--- src/rtl/display_pkg.sv ---
// Shared types, constants and the seven-segment encoder for the result display.
package display_pkg;

  localparam int         RESULT_W   = 4;
  localparam int         NUM_DIGITS = 4;
  localparam logic [6:0] SEG_BLANK  = 7'b111_1111;
  localparam logic [3:0] AN_OFF     = 4'b1111;
  localparam logic [7:0] COUNT_MAX  = 8'd255;

  typedef enum logic {
    SCAN  = 1'b0,
    BLANK = 1'b1
  } scan_state_t;

  // Active-low segments, bit order {g,f,e,d,c,b,a}; codes above 9 are "no class".
  function automatic logic [6:0] seg_encode(input logic [RESULT_W-1:0] code);
    logic [6:0] seg;
    case (code)
      4'd0:    seg = 7'b100_0000;
      4'd1:    seg = 7'b111_1001;
      4'd2:    seg = 7'b010_0100;
      4'd3:    seg = 7'b011_0000;
      4'd4:    seg = 7'b001_1001;
      4'd5:    seg = 7'b001_0010;
      4'd6:    seg = 7'b000_0010;
      4'd7:    seg = 7'b111_1000;
      4'd8:    seg = 7'b000_0000;
      4'd9:    seg = 7'b001_0000;
      default: seg = SEG_BLANK;
    endcase
    return seg;
  endfunction

  function automatic logic is_digit(input logic [RESULT_W-1:0] code);
    return (code <= 4'd9);
  endfunction

endpackage

--- src/rtl/result_display_mux_if.sv ---
// Result capture inputs and seven-segment display outputs of the result display.
interface result_display_mux_if;
  import display_pkg::*;

  logic                result_ready;
  logic [RESULT_W-1:0] result_in;
  logic                clear;
  logic [6:0]          seg;
  logic                dp;
  logic [3:0]          an;
  logic [7:0]          result_count;

  modport master (
    output result_ready, result_in, clear,
    input  seg, dp, an, result_count
  );

  modport slave (
    input  result_ready, result_in, clear,
    output seg, dp, an, result_count
  );

endinterface

--- src/rtl/scan_timer.sv ---
// Digit-slot prescaler: advance pulses once per REFRESH_DIV cycles and steps digit_sel.
module scan_timer #(
  parameter int REFRESH_DIV = 100000
) (
  input  logic       clk,
  input  logic       rst_n,
  output logic [1:0] digit_sel_o,
  output logic       advance_o
);

  localparam int                CNT_W    = (REFRESH_DIV > 1) ? $clog2(REFRESH_DIV) : 1;
  localparam logic [CNT_W-1:0]  CNT_LAST = CNT_W'(REFRESH_DIV - 1);

  logic [CNT_W-1:0] cnt_q, cnt_d;
  logic [1:0]       sel_q, sel_d;

  assign advance_o   = (cnt_q == CNT_LAST);
  assign digit_sel_o = sel_q;

  // Wrap the prescaler on terminal count and move to the next digit slot.
  always_comb begin
    cnt_d = cnt_q;
    sel_d = sel_q;
    if (advance_o) begin
      cnt_d = '0;
      sel_d = sel_q + 2'd1;
    end else begin
      cnt_d = cnt_q + CNT_W'(1);
      sel_d = sel_q;
    end
  end

  // Prescaler and slot registers.
  always_ff @(posedge clk or negedge rst_n) begin
    if (!rst_n) begin
      cnt_q <= '0;
      sel_q <= 2'd0;
    end else begin
      cnt_q <= cnt_d;
      sel_q <= sel_d;
    end
  end

endmodule

--- src/rtl/result_display_mux.sv ---
// Four-deep BNN result history shown on a multiplexed 4-digit seven-segment display,
// newest result on digit 0 with its decimal point lit.
module result_display_mux
  import display_pkg::*;
#(
  parameter int REFRESH_DIV = 100000
) (
  input  logic                  clk,
  input  logic                  rst_n,
  result_display_mux_if.slave   bus
);

  logic [NUM_DIGITS-1:0][RESULT_W-1:0] hist_q, hist_d;
  logic [NUM_DIGITS-1:0]               hv_q, hv_d;
  logic [7:0]                          count_q, count_d;
  scan_state_t                         state_q, state_d;
  logic [6:0]                          seg_q, seg_d;
  logic                                dp_q, dp_d;
  logic [3:0]                          an_q, an_d;

  logic [1:0]          digit_sel;
  logic                advance;
  logic [RESULT_W-1:0] sel_code;
  logic                sel_lit;

  scan_timer #(
    .REFRESH_DIV (REFRESH_DIV)
  ) u_scan_timer (
    .clk         (clk),
    .rst_n       (rst_n),
    .digit_sel_o (digit_sel),
    .advance_o   (advance)
  );

  // History shift and saturating capture count; clear beats a coincident capture.
  always_comb begin
    hist_d  = hist_q;
    hv_d    = hv_q;
    count_d = count_q;
    if (bus.clear) begin
      hv_d    = '0;
      count_d = 8'd0;
    end else if (bus.result_ready) begin
      hist_d = {hist_q[NUM_DIGITS-2:0], bus.result_in};
      hv_d   = {hv_q[NUM_DIGITS-2:0], 1'b1};
      if (count_q != COUNT_MAX) begin
        count_d = count_q + 8'd1;
      end else begin
        count_d = count_q;
      end
    end else begin
      count_d = count_q;
    end
  end

  // One BLANK cycle follows every slot change to suppress ghosting.
  always_comb begin
    state_d = SCAN;
    if (advance) begin
      state_d = BLANK;
    end else begin
      state_d = SCAN;
    end
  end

  assign sel_code = hist_q[digit_sel];
  assign sel_lit  = hv_q[digit_sel] && is_digit(sel_code);

  // Next display value; empty or no-class slots keep their anode driven but stay dark.
  always_comb begin
    seg_d = SEG_BLANK;
    dp_d  = 1'b1;
    an_d  = AN_OFF;
    case (state_q)
      SCAN: begin
        an_d = ~(4'b0001 << digit_sel);
        if (sel_lit) begin
          seg_d = seg_encode(sel_code);
          dp_d  = (digit_sel != 2'd0);
        end else begin
          seg_d = SEG_BLANK;
          dp_d  = 1'b1;
        end
      end
      BLANK: begin
        an_d  = AN_OFF;
        seg_d = SEG_BLANK;
        dp_d  = 1'b1;
      end
      default: begin
        an_d  = AN_OFF;
        seg_d = SEG_BLANK;
        dp_d  = 1'b1;
      end
    endcase
  end

  // State, history and output registers.
  always_ff @(posedge clk or negedge rst_n) begin
    if (!rst_n) begin
      state_q <= BLANK;
      hist_q  <= '0;
      hv_q    <= '0;
      count_q <= 8'd0;
      seg_q   <= SEG_BLANK;
      dp_q    <= 1'b1;
      an_q    <= AN_OFF;
    end else begin
      state_q <= state_d;
      hist_q  <= hist_d;
      hv_q    <= hv_d;
      count_q <= count_d;
      seg_q   <= seg_d;
      dp_q    <= dp_d;
      an_q    <= an_d;
    end
  end

  assign bus.seg          = seg_q;
  assign bus.dp           = dp_q;
  assign bus.an           = an_q;
  assign bus.result_count = count_q;

endmodule

--- src/flat_wrapper.sv ---
// flat-port wrapper written by rule: the top's interface ports become plain ports
module result_display_mux_flat import display_pkg::*;
#(
  parameter int REFRESH_DIV = 100000
)
  (clk, rst_n, bus_result_ready, bus_result_in, bus_clear, bus_seg, bus_dp, bus_an, bus_result_count);
  result_display_mux_if bus_i ();
  input  logic clk;
  input  logic rst_n;
  input wire logic [$bits(bus_i.result_ready)-1:0] bus_result_ready;
  input wire logic [$bits(bus_i.result_in)-1:0] bus_result_in;
  input wire logic [$bits(bus_i.clear)-1:0] bus_clear;
  output wire logic [$bits(bus_i.seg)-1:0] bus_seg;
  output wire logic [$bits(bus_i.dp)-1:0] bus_dp;
  output wire logic [$bits(bus_i.an)-1:0] bus_an;
  output wire logic [$bits(bus_i.result_count)-1:0] bus_result_count;
  assign bus_i.result_ready = bus_result_ready;
  assign bus_i.result_in = bus_result_in;
  assign bus_i.clear = bus_clear;
  assign bus_seg = bus_i.seg;
  assign bus_dp = bus_i.dp;
  assign bus_an = bus_i.an;
  assign bus_result_count = bus_i.result_count;
  result_display_mux #(.REFRESH_DIV(REFRESH_DIV)) u_core (.clk(clk), .rst_n(rst_n), .bus(bus_i));
endmodule
--- config.mk ---
export PLATFORM = ihp-sg13g2
export DESIGN_NAME = result_display_mux_flat
export DESIGN_NICKNAME = d
export VERILOG_FILES = /design/src/rtl/display_pkg.sv /design/src/rtl/result_display_mux_if.sv /design/src/rtl/scan_timer.sv /design/src/rtl/result_display_mux.sv /design/src/flat_wrapper.sv
export SDC_FILE = /design/constraint.sdc
export NUM_CORES = 1
export LEC_CHECK = 0
export BUFFER_PORTS_ARGS = -buffer_cell sg13g2_buf_4
export CORE_ASPECT_RATIO = 0.7
export CORE_UTILIZATION = 35
export DETAILED_ROUTE_END_ITERATION = 7
export GPL_TIMING_DRIVEN = 0
export SYNTH_ARGS = -nofsm -noshare
export SYNTH_HDL_FRONTEND = slang
export SYNTH_HIERARCHICAL = 1
export SYNTH_SLANG_ARGS = --single-unit
--- constraint.sdc ---
create_clock -name clk -period 2 [get_ports clk]
set_input_delay 0.2 -clock clk [delete_from_list [all_inputs] [get_ports clk]]
set_output_delay 0.2 -clock clk [all_outputs]
set_load 0.02 [all_outputs]
# Yosys cells after proc, flatten, opt, wreduce, memory -nomap -nowiden
# Memory sizes are Yosys's and may differ from the RTL's.
# Cells that the tools add are included.
# op_classes
add_sub_neg	3
shifts	1
eq_ne	2
order_cmp	2
reduce_logical	6
n_bitwise	3
mux	16
# op_table
cell	n
$mux 8	3
$add 17x1->17 const B	1
$eq 17x17->1 const B	1
$mux 17	1
$pmux 7 s2	1
$mux 4	3
$add 8x1->8 const B	1
$bmux 4 s2	1
$ne 8x8->1 const B	1
$pmux 4 s2	1
$mux 7	1
$reduce_bool 2->1	3
$le 4x4->1 const B	1
$not 4->4	1
$reduce_and 2->1	2
$shl 1x2->4 const A	1
$lt 2x3->1 const B	1
$mux 1	3
$add 2x1->2 const B	1
$bmux 1 s2	1
$not 1->1	2
$pmux 1 s2	1
$logic_and 1x1->1	1
# totals
elab_cells	46
reg_bits	60
inputBits	8
mem_count	1
rom_bits	112
# mem_list
name	words	word_bits	rd	rd_clocked_by_memory_dff	write_ports	line	source
(no name shown)	16	7	1	0	0	display_pkg.sv:18	case (code)

# Depth between registers and ports, before layout
# Gate-level depths: netlist of run 1.
# logic_depth
word_depth	6
ltp_mapped	6
mapped_depth_nobuf	5

# Hierarchy
# Netlist of run 1, hierarchy kept.
# modules_own_cells
module	cells_per_inst	instances	area_per_inst_um2
result_display_mux	165	1	3434.6
scan_timer	83	1	1636.6

# Least setup slack after synthesis of run 1
# OpenSTA, ideal clock, no wires.
# synth_path
path_kind	reg2reg
startpoint	register u_core.u_scan_timer.sel_q[1], in the netlist u_core/u_scan_timer/digit_sel_o[1]
endpoint	register u_core.seg_q[5], in the netlist u_core/bus.seg[5]
stages_incl_launch_ff	6
required_ns	1.862
slack_ns	0.868
t_arrival_ns	0.994
path_cell_list	dfrbpq_1 buf_16 mux4_1 or2_1 a21o_1 a221oi_1
# synth_between
elab_chain_cells	6
# synth_rtl
element	line	source
start: declaration	scan_timer.sv:15	logic [1:0] sel_q, sel_d;
start signal: assignment	scan_timer.sv:40	sel_q <= sel_d;
$bmux 4 s2	result_display_mux.sv:66	assign sel_code = hist_q[digit_sel];
$mux 4 (not written as such)	result_display_mux.sv:66	
$le 4x4->1	display_pkg.sv:35	return (code <= 4'd9);
$logic_and 1x1->1	result_display_mux.sv:67	assign sel_lit = hv_q[digit_sel] && is_digit(sel_code);
$mux 7 *	result_display_mux.sv:77	if (sel_lit) begin
$pmux 7 s2 *	result_display_mux.sv:74	case (state_q)
end signal: assignment	result_display_mux.sv:113	seg_q <= seg_d;
end: declaration	result_display_mux.sv:17	logic [6:0] seg_q, seg_d;
# Mark *: on every way between the ends. The rest lies on a longest branch, timed or not. The select of a mux whose other input is x is not followed.
# A chain may end at the register's enable or synchronous reset.

# Final worst setup path of run 1
# layout_path
startpoint	register u_core.u_scan_timer.sel_q[0], in the netlist u_core/u_scan_timer/digit_sel_o[0]
endpoint	register u_core.seg_q[5], in the netlist u_core/bus.seg[5]
# The elaborated chain is that of the path after synthesis.

==> impl_metrics.env, run 1 <==
export IMPL_violations="max-fanout violations"
export IMPL_fin_skew_ns=0.00378
export IMPL_critPathCapture="u_core/bus.seg[5]"
export IMPL_peakVddDrop_mv=19.9
export IMPL_place_congestion=0.452
export IMPL_synth_comb_area_leader="simple AND/OR/NAND/NOR gates"
export IMPL_clk_latency_ns=0.29
export IMPL_dr_total_vias=1970
export IMPL_timing_worst_slew_pin_value_ns=0.338
export IMPL_num_rows=26
export IMPL_die_w_um=179
export IMPL_yosysWarnings=5
export IMPL_cts_tree="built"
export IMPL_r2r_start="u_core/u_scan_timer/digit_sel_o[0]"
export IMPL_whs_ns=0.0567
export IMPL_clkTransAtPathRegs_ns=0.03
export IMPL_drive_gt1_share_pct=17.6
export IMPL_synth_compound_area_share_pct=5.94
export IMPL_area_growth_syn_to_layout_pct=25.2
export IMPL_dieArea_um2=24300
export IMPL_tns_ns=0
export IMPL_htreeDepth=4
export IMPL_grt_first_pass_wirelength_mm=12.0
export IMPL_place_hpwl_mm=5.45
export IMPL_hold_violations=0
export IMPL_drtIter0Drc=58
export IMPL_hold_buffers=0
export IMPL_worstPathRequired_ns=2.15
export IMPL_fin_nets=319
export IMPL_drc=0
export IMPL_vias_per_cell=6.29
export IMPL_final_common_cell="dfrbpq_1"
export IMPL_crit_arrival_ns=1.72
export IMPL_dr_pass1_iters=6
export IMPL_ys_flop_type="dfrbpq_1"
export IMPL_synth_top_cells_by_area="dfrbpq_1 (58%), mux2_1 (6.1%), xnor2_1 (4.3%)"
export IMPL_rrSetupSlack_ns=0.44
export IMPL_setup_worst_path_start="u_core/u_scan_timer/digit_sel_o[0]"
export IMPL_coreArea_um2=14100
export IMPL_drv_fanout=1
export IMPL_mostFrequentLayoutCells="dfrbpq_1 (60), inv_1 (31), buf_4 (27)"
export IMPL_synthCells=248
export IMPL_cts_buffers=17
export IMPL_synth_area_per_cell_um2=20.4
export IMPL_status="finished with violations"
export IMPL_final_util_pct=45.0
export IMPL_ys_types=33
export IMPL_finalSetupViolCount=0
export IMPL_clock_sinks=60
export IMPL_synth_top_area_share_pct=58.0
export IMPL_drv_slew=0
export IMPL_worst_r2r_cell_count=8
export IMPL_maxCapViolCount=0
export IMPL_critPathMostFrequentCell="buf_1"
export IMPL_yosysTopAreaCell="dfrbpq_1"
export IMPL_timing_fmax_mhz=640
export IMPL_die_h_um=136
export IMPL_grt_pass1_vias=2068
export IMPL_setup_worst_path_end_class="flip-flop"
export IMPL_ys_ff_latch=60
export IMPL_postCtsSetupBuffers=0
export IMPL_grtUsageTotal_pct=4.48
export IMPL_mappedNetlistArea_um2=5070
export IMPL_ant_nets=0
export IMPL_routed_wl_mm=7.44
export IMPL_crit_chain="buf_8 -> buf_1 -> mux4_1 -> buf_4 -> buf_1 -> or2_1 -> a21o_1 -> a221oi_1"
export IMPL_wl_per_cell_um=23.8
export IMPL_slew_headroom_pct=86.5
export IMPL_nFillCells=812
export IMPL_startpoint_type="flip-flop"
export IMPL_placed_cell_area_um2=5580
export IMPL_min_path_type="primary input to flip-flop"
export IMPL_cts_root_buf="buf_8"
export IMPL_gr_total_overflow=0
export IMPL_syn_nets=256
export IMPL_max_stage_delay_ns=0.29
export IMPL_cts_max_path_buffers=2
export IMPL_floorplan_initialDensity_pct=36.0
export IMPL_cts_resized=0
export IMPL_fin_crit_sh_pct=78.2
export IMPL_synthXorXnorAreaFrac_pct=5.15
export IMPL_diodes=0
export IMPL_p_per_area_nw_per_um2=574
export IMPL_p_leak_nw=532
export IMPL_cpMaxStageDelayCell="mux4_1"
export IMPL_seq_area_frac_synth_pct=58.0
export IMPL_antenna_found_initial=0
export IMPL_rsz0062_at_grt="no"
export IMPL_stdcell_area_um2=6350
export IMPL_path_max_fanout=8
export IMPL_r2r_end="u_core/bus.seg[5]"
export IMPL_grt_max_degree=17
export IMPL_worstSetupPathType="flip-flop to flip-flop"
export IMPL_synth_simple_gate_area_share_pct=15.9
export IMPL_power_mw=3.65
export IMPL_ioPinCount=28
export IMPL_period_needed_ns=1.56
export IMPL_synth_area_mux_share_pct=9.84
export IMPL_num_tap_cells=0
export IMPL_portBuffers=26
[critical path: cells and delay by family (launching register included)]
family / cells / cell delay, ns
AOI/OAI and AO/OA: 2 / 0.26
DFF: 1 / 0.20
muxes: 1 / 0.29
and+or+nand+nor: 1 / 0.17
buffers and inverters: 4 / 0.51
[report_power, final]
group	switching (mW)	internal, mW	total (mW)
registers	0.0432	1.76	1.80
logic	0.0944	0.112	0.206
clock network	0.440	1.20	1.64
[how the worst min path moves through the flow]
stage / from / to / slack, ns / cells past startpoint
after floorplan: bus_clear / u_core/bus.result_count[4] / 0.26 / 1
after global placement: u_core/u_scan_timer/cnt_q[3] / u_core/u_scan_timer/cnt_q[3] / 0.28 / 1
after detailed placement: u_core/u_scan_timer/cnt_q[3] / u_core/u_scan_timer/cnt_q[3] / 0.29 / 1
after CTS: bus_clear / u_core/bus.result_count[5] / 0.04 / 2
after global routing: bus_clear / u_core/bus.result_count[5] / 0.03 / 2
final: bus_clear / u_core/bus.result_count[5] / 0.06 / 2
[synth_stat cells (2+ instances only)]
cell	number
dfrbpq_1	60
xnor2_1	15
nand3_1	7
nor4_1	3
buf_2	3
nor3_1	10
a221oi_1	3
and3_1	2
and2_1	4
nand2b_1	3
mux2_1	17
a21o_1	3
nor2_1	10
inv_1	27
o21ai_1	7
or2_1	3
mux4_1	5
and4_1	5
xor2_1	3
nand2_1	21
nand4_1	8
nor3_2	3
a21oi_1	16
[through the flow]
step	worst slack, ns	std cells
after floorplan	0.868	248
after global placement	0.765	274
after detailed placement	0.437	292
after CTS	0.440	313
after global routing	0.321	313
final	0.436	313
[cell families after synthesis]
group / Yosys count
muxes: 22
and+or+nand+nor: 84
buffers and inverters: 34
xor gates and xnor gates: 18
DFF: 60
AOI/OAI and AO/OA: 30
[registers in the layout, summed over array words and instances (netlist names)]
name	flops
u_core/u_scan_timer/cnt_q	17
u_core/hist_q	16
u_core/bus.result_count	8
u_core/bus.seg	7
u_core/bus.an	4
u_core/hv_q	4
u_core/u_scan_timer/digit_sel_o	2
u_core/bus.dp	1
u_core/state_q	1
[layout make-up]
cell class	instances	area [µm²]	area share [%]
clock inverters	4	21.8	0.343
inverters	27	147	2.31
multi-input cells	154	1870	29.4
clock buffers	17	749	11.8
repair buffers	44	508	8.00
flip-flops and latches	60	2940	46.3
plain buffers	7	118	1.86
[metal layers]
metal	track usage [%]	part of all wire [%]	up-vias	wire, µm
Metal3	8.28	51	10	3780
Metal1	-	-	1043	-
Metal5	0	0	-	0
Metal2	9.76	49	917	3630
Metal4	0	0.36	0	27
Note: power is estimated with default switching activity, not from simulation.
==> run 2, diff against run 1 <==
==> constraint.sdc (replaced) <==
create_clock -name clk -period 1.3 [get_ports clk]
set_input_delay 0.13 -clock clk [delete_from_list [all_inputs] [get_ports clk]]
set_output_delay 0.13 -clock clk [all_outputs]
set_load 0.02 [all_outputs]
==> run 2 against run 1 <==
  * The run still ends with max-fanout violations unresolved
  * Global-route usage rose by 0.074 points
  * Sequential cell count did not move
  * Clock power rose by 54%
  * Die area did not move
  * Worst hold slack got worse by 0.024 ns
  * Critical path depth did not move
  * Fmax rose by 26%
  * Critical endpoint is now u_core/bus.seg[3]
  * Largest power group unchanged
==> impl_metrics.env, run 2 (same netlist as run 1, synthesis figures left out) <==
export IMPL_die_w_um=179
export IMPL_rsz0062_at_grt="no"
export IMPL_tns_ns=0
export IMPL_setup_worst_path_start="u_core/u_scan_timer/digit_sel_o[0]"
export IMPL_ant_nets=0
export IMPL_grt_first_pass_wirelength_mm=12.2
export IMPL_worst_r2r_cell_count=8
export IMPL_fin_skew_ns=0.00313
export IMPL_pwr_share_comb_pct=6.0
export IMPL_clkTransAtPathRegs_ns=0.03
export IMPL_maxCapViolCount=0
export IMPL_worstPathRequired_ns=1.45
export IMPL_regMostFlops="u_core/u_scan_timer/cnt_q"
export IMPL_cpMaxStageDelayCell="mux4_1"
export IMPL_slew_headroom_pct=86.5
export IMPL_p_leak_nw=529
export IMPL_mostFrequentLayoutCells="dfrbpq_1 (58), inv_1 (31), buf_4 (26)"
export IMPL_dr_total_vias=2025
export IMPL_portBuffers=26
export IMPL_hold_violations=0
export IMPL_antenna_found_initial=0
export IMPL_violations="max-fanout violations"
export IMPL_final_common_cell="dfrbpq_1"
export IMPL_critPathMostFrequentCell="buf_8"
export IMPL_place_congestion=0.452
export IMPL_num_tap_cells=0
export IMPL_drive_gt1_share_pct=18.5
export IMPL_placed_cell_area_um2=5580
export IMPL_routed_wl_mm=7.59
export IMPL_min_path_type="primary input to flip-flop"
export IMPL_p_per_area_nw_per_um2=874
export IMPL_ioPinCount=28
export IMPL_cts_root_buf="buf_8"
export IMPL_drc=0
export IMPL_grtUsageTotal_pct=4.56
export IMPL_cts_tree="built"
export IMPL_grt_max_degree=17
export IMPL_num_rows=26
export IMPL_drv_fanout=1
export IMPL_clk_latency_ns=0.29
export IMPL_setup_slack_ns=0.0635
export IMPL_dieArea_um2=24300
export IMPL_status="finished with violations"
export IMPL_fin_nets=325
export IMPL_r2r_end="u_core/bus.seg[3]"
export IMPL_max_stage_delay_ns=0.27
export IMPL_diodes=0
export IMPL_grt_pass1_vias=2086
export IMPL_seqPwrFrac_pct=49.2
export IMPL_die_h_um=136
export IMPL_path_max_fanout=8
export IMPL_rrSetupSlack_ns=0.06
export IMPL_final_util_pct=45.6
export IMPL_critPathCapture="u_core/bus.seg[3]"
export IMPL_area_growth_syn_to_layout_pct=26.9
export IMPL_clock_sinks=60
export IMPL_crit_chain="buf_8 -> buf_8 -> mux4_1 -> buf_8 -> or2_1 -> buf_1 -> o21ai_1 -> a221oi_1"
export IMPL_fin_crit_sh_pct=95.1
export IMPL_setup_worst_path_end_class="flip-flop"
export IMPL_worstSetupPathType="flip-flop to flip-flop"
export IMPL_pwr_share_clk_pct=44.8
export IMPL_power_mw=5.63
export IMPL_drtIter0Drc=65
export IMPL_finalSetupViolCount=0
export IMPL_coreArea_um2=14100
export IMPL_gr_total_overflow=0
export IMPL_drv_slew=0
export IMPL_whs_ns=0.0329
export IMPL_p_int_mw=4.73
export IMPL_dr_pass1_iters=6
export IMPL_startpoint_type="flip-flop"
export IMPL_wl_per_cell_um=23.8
export IMPL_cts_buffers=17
export IMPL_place_hpwl_mm=5.45
export IMPL_switching_power_mw=0.892
export IMPL_r2r_start="u_core/u_scan_timer/digit_sel_o[0]"
export IMPL_peakVddDrop_mv=27.9
export IMPL_floorplan_initialDensity_pct=36.0
export IMPL_placedCellCount=292
export IMPL_timing_fmax_mhz=809
export IMPL_stdcell_area_um2=6430
export IMPL_final_cells=319
export IMPL_htreeDepth=4
export IMPL_dp_slack_ns=-0.263
export IMPL_vias_per_cell=6.35
export IMPL_period_needed_ns=1.24
export IMPL_cts_max_path_buffers=2
export IMPL_timing_worst_slew_pin_value_ns=0.339
export IMPL_largest_reg_flops=17
export IMPL_p_sw_share_pct=15.9
export IMPL_crit_arrival_ns=1.39
run 2: timing repair:
action                     4_1_cts  5_1_grt
setup buffers                    2        4
pin swaps                        1        2
gates resized for setup          5        4
setup endpoints to repair        8        3
hold buffers                     1        0
hold endpoints to repair         2        0
run 2: final cells by class:
| type | instances | area, µm² |
|---|---|---|
| plain buffers | 6 | 103 |
| clock inverters | 4 | 21.8 |
| fillers | 805 | 7670 |
| flip-flops and latches | 60 | 2940 |
| inverters | 27 | 147 |
| clock buffers | 17 | 749 |
| multi-input cells | 154 | 1870 |
| repair buffers | 51 | 602 |
run 2: critical path: cells and delay by family (launching register included):
kind / cells / cell delay (ns)
mux: 1 / 0.27
simple gates: 1 / 0.12
compound gates: 2 / 0.20
buf+inv: 4 / 0.32
flops: 1 / 0.19
run 2: power groups by stage:
stage                     Clock (mW)  Sequential [mW]  Combinational [mW]
after detailed placement           0             2.79               0.320
after floorplan                    0             2.77               0.202
after global routing            2.64             2.78               0.368
after CTS                       2.55             2.77               0.329
after global placement             0             2.79               0.299
final                           2.52             2.77               0.337
run 2: per-layer routing:
| metal | track usage, % | vias up | routed length [µm] |
|---|---|---|---|
| Metal1 | - | 1055 | - |
| Metal2 | 10.0 | 944 | 3670 |
| Metal3 | 8.32 | 26 | 3840 |
| Metal4 | 0 | 0 | 86 |
| Metal5 | 0 | - | 0 |
run 2: worst min-delay path by stage:
stage | start | end | slack [ns] | cells after the start
final | bus_result_in[3] | u_core/hist_q[3] | 0.03 | 2
after global routing | bus_result_in[2] | u_core/hist_q[2] | 0.02 | 2
after CTS | bus_result_ready | u_core/hv_q[3] | 0.02 | 3
after detailed placement | bus_clear | u_core/bus.result_count[5] | 0.28 | 2
after global placement | bus_clear | u_core/bus.result_count[4] | 0.28 | 2
after floorplan | bus_clear | u_core/bus.result_count[4] | 0.19 | 1
==> run 3, diff against run 2 <==
--- a/config.mk
+++ b/config.mk
@@ -10,6 +10,7 @@
 export CORE_UTILIZATION = 35
 export DETAILED_ROUTE_END_ITERATION = 7
 export GPL_TIMING_DRIVEN = 0
+export PLACE_DENSITY = 0.58
 export SYNTH_ARGS = -nofsm -noshare
 export SYNTH_HDL_FRONTEND = slang
 export SYNTH_HIERARCHICAL = 1
==> constraint.sdc (replaced) <==
create_clock -name clk -period 1.2 [get_ports clk]
set_input_delay 0.12 -clock clk [delete_from_list [all_inputs] [get_ports clk]]
set_output_delay 0.12 -clock clk [all_outputs]
set_load 0.02 [all_outputs]
==> run 3 against run 2 <==
  * The flow still finishes with violations (max-fanout violations)
  * Largest cell class unchanged
  * Global-route usage rose by 0.083 points
  * Clock skew rose by 0.0029 ns
  * Sequential share of layout area fell by 1.0 points
  * Critical path type unchanged
  * Non-clock buffer count rose by 17
==> impl_metrics.env, run 3 (same netlist as run 1, synthesis figures left out) <==
export IMPL_diodes=0
export IMPL_cts_max_path_buffers=2
export IMPL_place_hpwl_mm=5.63
export IMPL_grt_max_degree=17
export IMPL_setup_worst_path_end_class="flip-flop"
export IMPL_clkTransAtPathRegs_ns=0.03
export IMPL_cts_root_buf="buf_8"
export IMPL_finalSetupViolCount=0
export IMPL_area_growth_syn_to_layout_pct=29.7
export IMPL_routed_wl_mm=7.96
export IMPL_place_congestion=0.452
export IMPL_setup_worst_path_start="u_core/u_scan_timer/digit_sel_o[1]"
export IMPL_maxCapViolCount=0
export IMPL_worstPathRequired_ns=1.36
export IMPL_mostFrequentLayoutCells="dfrbpq_1 (58), buf_1 (37), inv_1 (31)"
export IMPL_drv_fanout=1
export IMPL_rrSetupSlack_ns=0.02
export IMPL_fin_skew_ns=0.00605
export IMPL_hold_violations=0
export IMPL_dr_pass1_iters=4
export IMPL_startpoint_type="flip-flop"
export IMPL_dr_total_vias=2033
export IMPL_timing_fmax_mhz=844
export IMPL_drv_slew=0
export IMPL_switching_power_mw=0.977
export IMPL_path_max_fanout=8
export IMPL_final_common_cell="dfrbpq_1"
export IMPL_max_stage_delay_ns=0.24
export IMPL_period_needed_ns=1.18
export IMPL_critPathCapture="u_core/bus.seg[3]"
export IMPL_r2r_start="u_core/u_scan_timer/digit_sel_o[1]"
export IMPL_clock_sinks=60
export IMPL_setup_slack_ns=0.0155
export IMPL_gr_total_overflow=0
export IMPL_portBuffers=26
export IMPL_p_leak_nw=520
export IMPL_crit_chain="buf_16 -> mux4_1 -> buf_4 -> or2_1 -> buf_1 -> o21ai_1 -> a221oi_1"
export IMPL_die_w_um=179
export IMPL_rsz0062_at_grt="yes"
export IMPL_cpMaxStageDelayCell="mux4_1"
export IMPL_cts_buffers=17
export IMPL_grt_pass1_vias=2047
export IMPL_dp_slack_ns=-0.364
export IMPL_antenna_found_initial=0
export IMPL_dieArea_um2=24300
export IMPL_fin_nets=342
export IMPL_cts_tree="built"
export IMPL_grt_first_pass_wirelength_mm=12.3
export IMPL_status="finished with violations"
export IMPL_r2r_end="u_core/bus.seg[3]"
export IMPL_seqPwrFrac_pct=49.1
export IMPL_die_h_um=136
export IMPL_num_tap_cells=0
export IMPL_pwr_share_clk_pct=44.7
export IMPL_power_mw=6.11
export IMPL_peakVddDrop_mv=19.3
export IMPL_clk_latency_ns=0.29
export IMPL_drive_gt1_share_pct=18.2
export IMPL_ioPinCount=28
export IMPL_p_int_mw=5.14
export IMPL_htreeDepth=4
export IMPL_pwr_share_comb_pct=6.2
export IMPL_drc=0
export IMPL_timing_worst_slew_pin_value_ns=0.349
export IMPL_violations="max-fanout violations"
export IMPL_regMostFlops="u_core/u_scan_timer/cnt_q"
export IMPL_min_path_type="primary input to flip-flop"
export IMPL_crit_arrival_ns=1.34
export IMPL_p_per_area_nw_per_um2=929
export IMPL_worstSetupPathType="flip-flop to flip-flop"
export IMPL_worst_r2r_cell_count=7
export IMPL_largest_reg_flops=17
export IMPL_slew_headroom_pct=86.1
export IMPL_wl_per_cell_um=23.7
export IMPL_fin_crit_sh_pct=98.7
export IMPL_p_sw_share_pct=16.0
export IMPL_whs_ns=0.0250
export IMPL_coreArea_um2=14100
export IMPL_num_rows=26
export IMPL_vias_per_cell=6.05
export IMPL_floorplan_initialDensity_pct=36.0
export IMPL_grtUsageTotal_pct=4.64
export IMPL_ant_nets=0
export IMPL_drtIter0Drc=117
run 3: cell type report:
type | instances | area [µm²]
buffer | 5 | 79.8
clock buffer | 17 | 749
clock inverter | 4 | 21.8
fill | 809 | 7530
inverter | 27 | 147
multi-input combinational | 154 | 1870
sequential | 60 | 2940
timing repair buffer | 69 | 771
run 3: stage by stage:
| stage | utilization, % | std cells | instance area, µm² | TNS (ns) |
|---|---|---|---|---|
| global route | 46.6 | 336 | 6580 | -0.0263 |
| floorplan | - | 248 | 5070 | 0 |
| global placement | 38.6 | 274 | 5450 | -0.0397 |
| detailed placement | 39.5 | 291 | 5570 | -3.99 |
| finish | 46.6 | 336 | 6580 | 0 |
| CTS | 45.8 | 319 | 6460 | 0 |
run 3: how the worst min path moves through the flow:
stage	start	to	depth (start not counted)
after floorplan	bus_clear	u_core/bus.result_count[4]	1
after global placement	bus_clear	u_core/bus.result_count[5]	2
after detailed placement	bus_clear	u_core/bus.result_count[4]	2
after CTS	bus_result_ready	u_core/bus.result_count[1]	3
after global routing	bus_result_ready	u_core/bus.result_count[1]	3
final	bus_result_ready	u_core/bus.result_count[1]	3
run 3: power by group through the flow:
stage | sequential (mW) | combinational, mW | clock (mW)
6_report | 3.00 | 0.380 | 2.73
5_1_grt | 3.02 | 0.417 | 2.87
4_1_cts | 3.00 | 0.378 | 2.78
3_5_place_dp | 3.02 | 0.353 | 0
3_3_place_gp | 3.02 | 0.324 | 0
2_1_floorplan | 3.00 | 0.219 | 0
run 3: what timing repair did:
action | 4_1_cts | 5_1_grt
endpoints found under the hold margin | 2 | 0
gates resized for setup | 11 | 1
pin swaps | 3 | 5
setup buffers | 7 | 19
hold buffers | 1 | 0
endpoints found under the setup margin | 8 | 16
run 3: layer usage:
metal | vias to the layer above | wire length [µm] | GRT usage [%]
Metal5 | - | 0 | 0
Metal4 | 0 | 78 | 0
Metal3 | 22 | 3880 | 8.32
Metal2 | 928 | 4000 | 10.4
Metal1 | 1083 | - | -
run 3: critical path: cells and delay by family (launching register included):
family | cells | cell delay, ns
buffers and inverters | 3 | 0.28
multiplexers | 1 | 0.24
flip-flops | 1 | 0.20
AO/OA/AOI/OAI | 2 | 0.20
AND/OR/NAND/NOR | 1 | 0.13
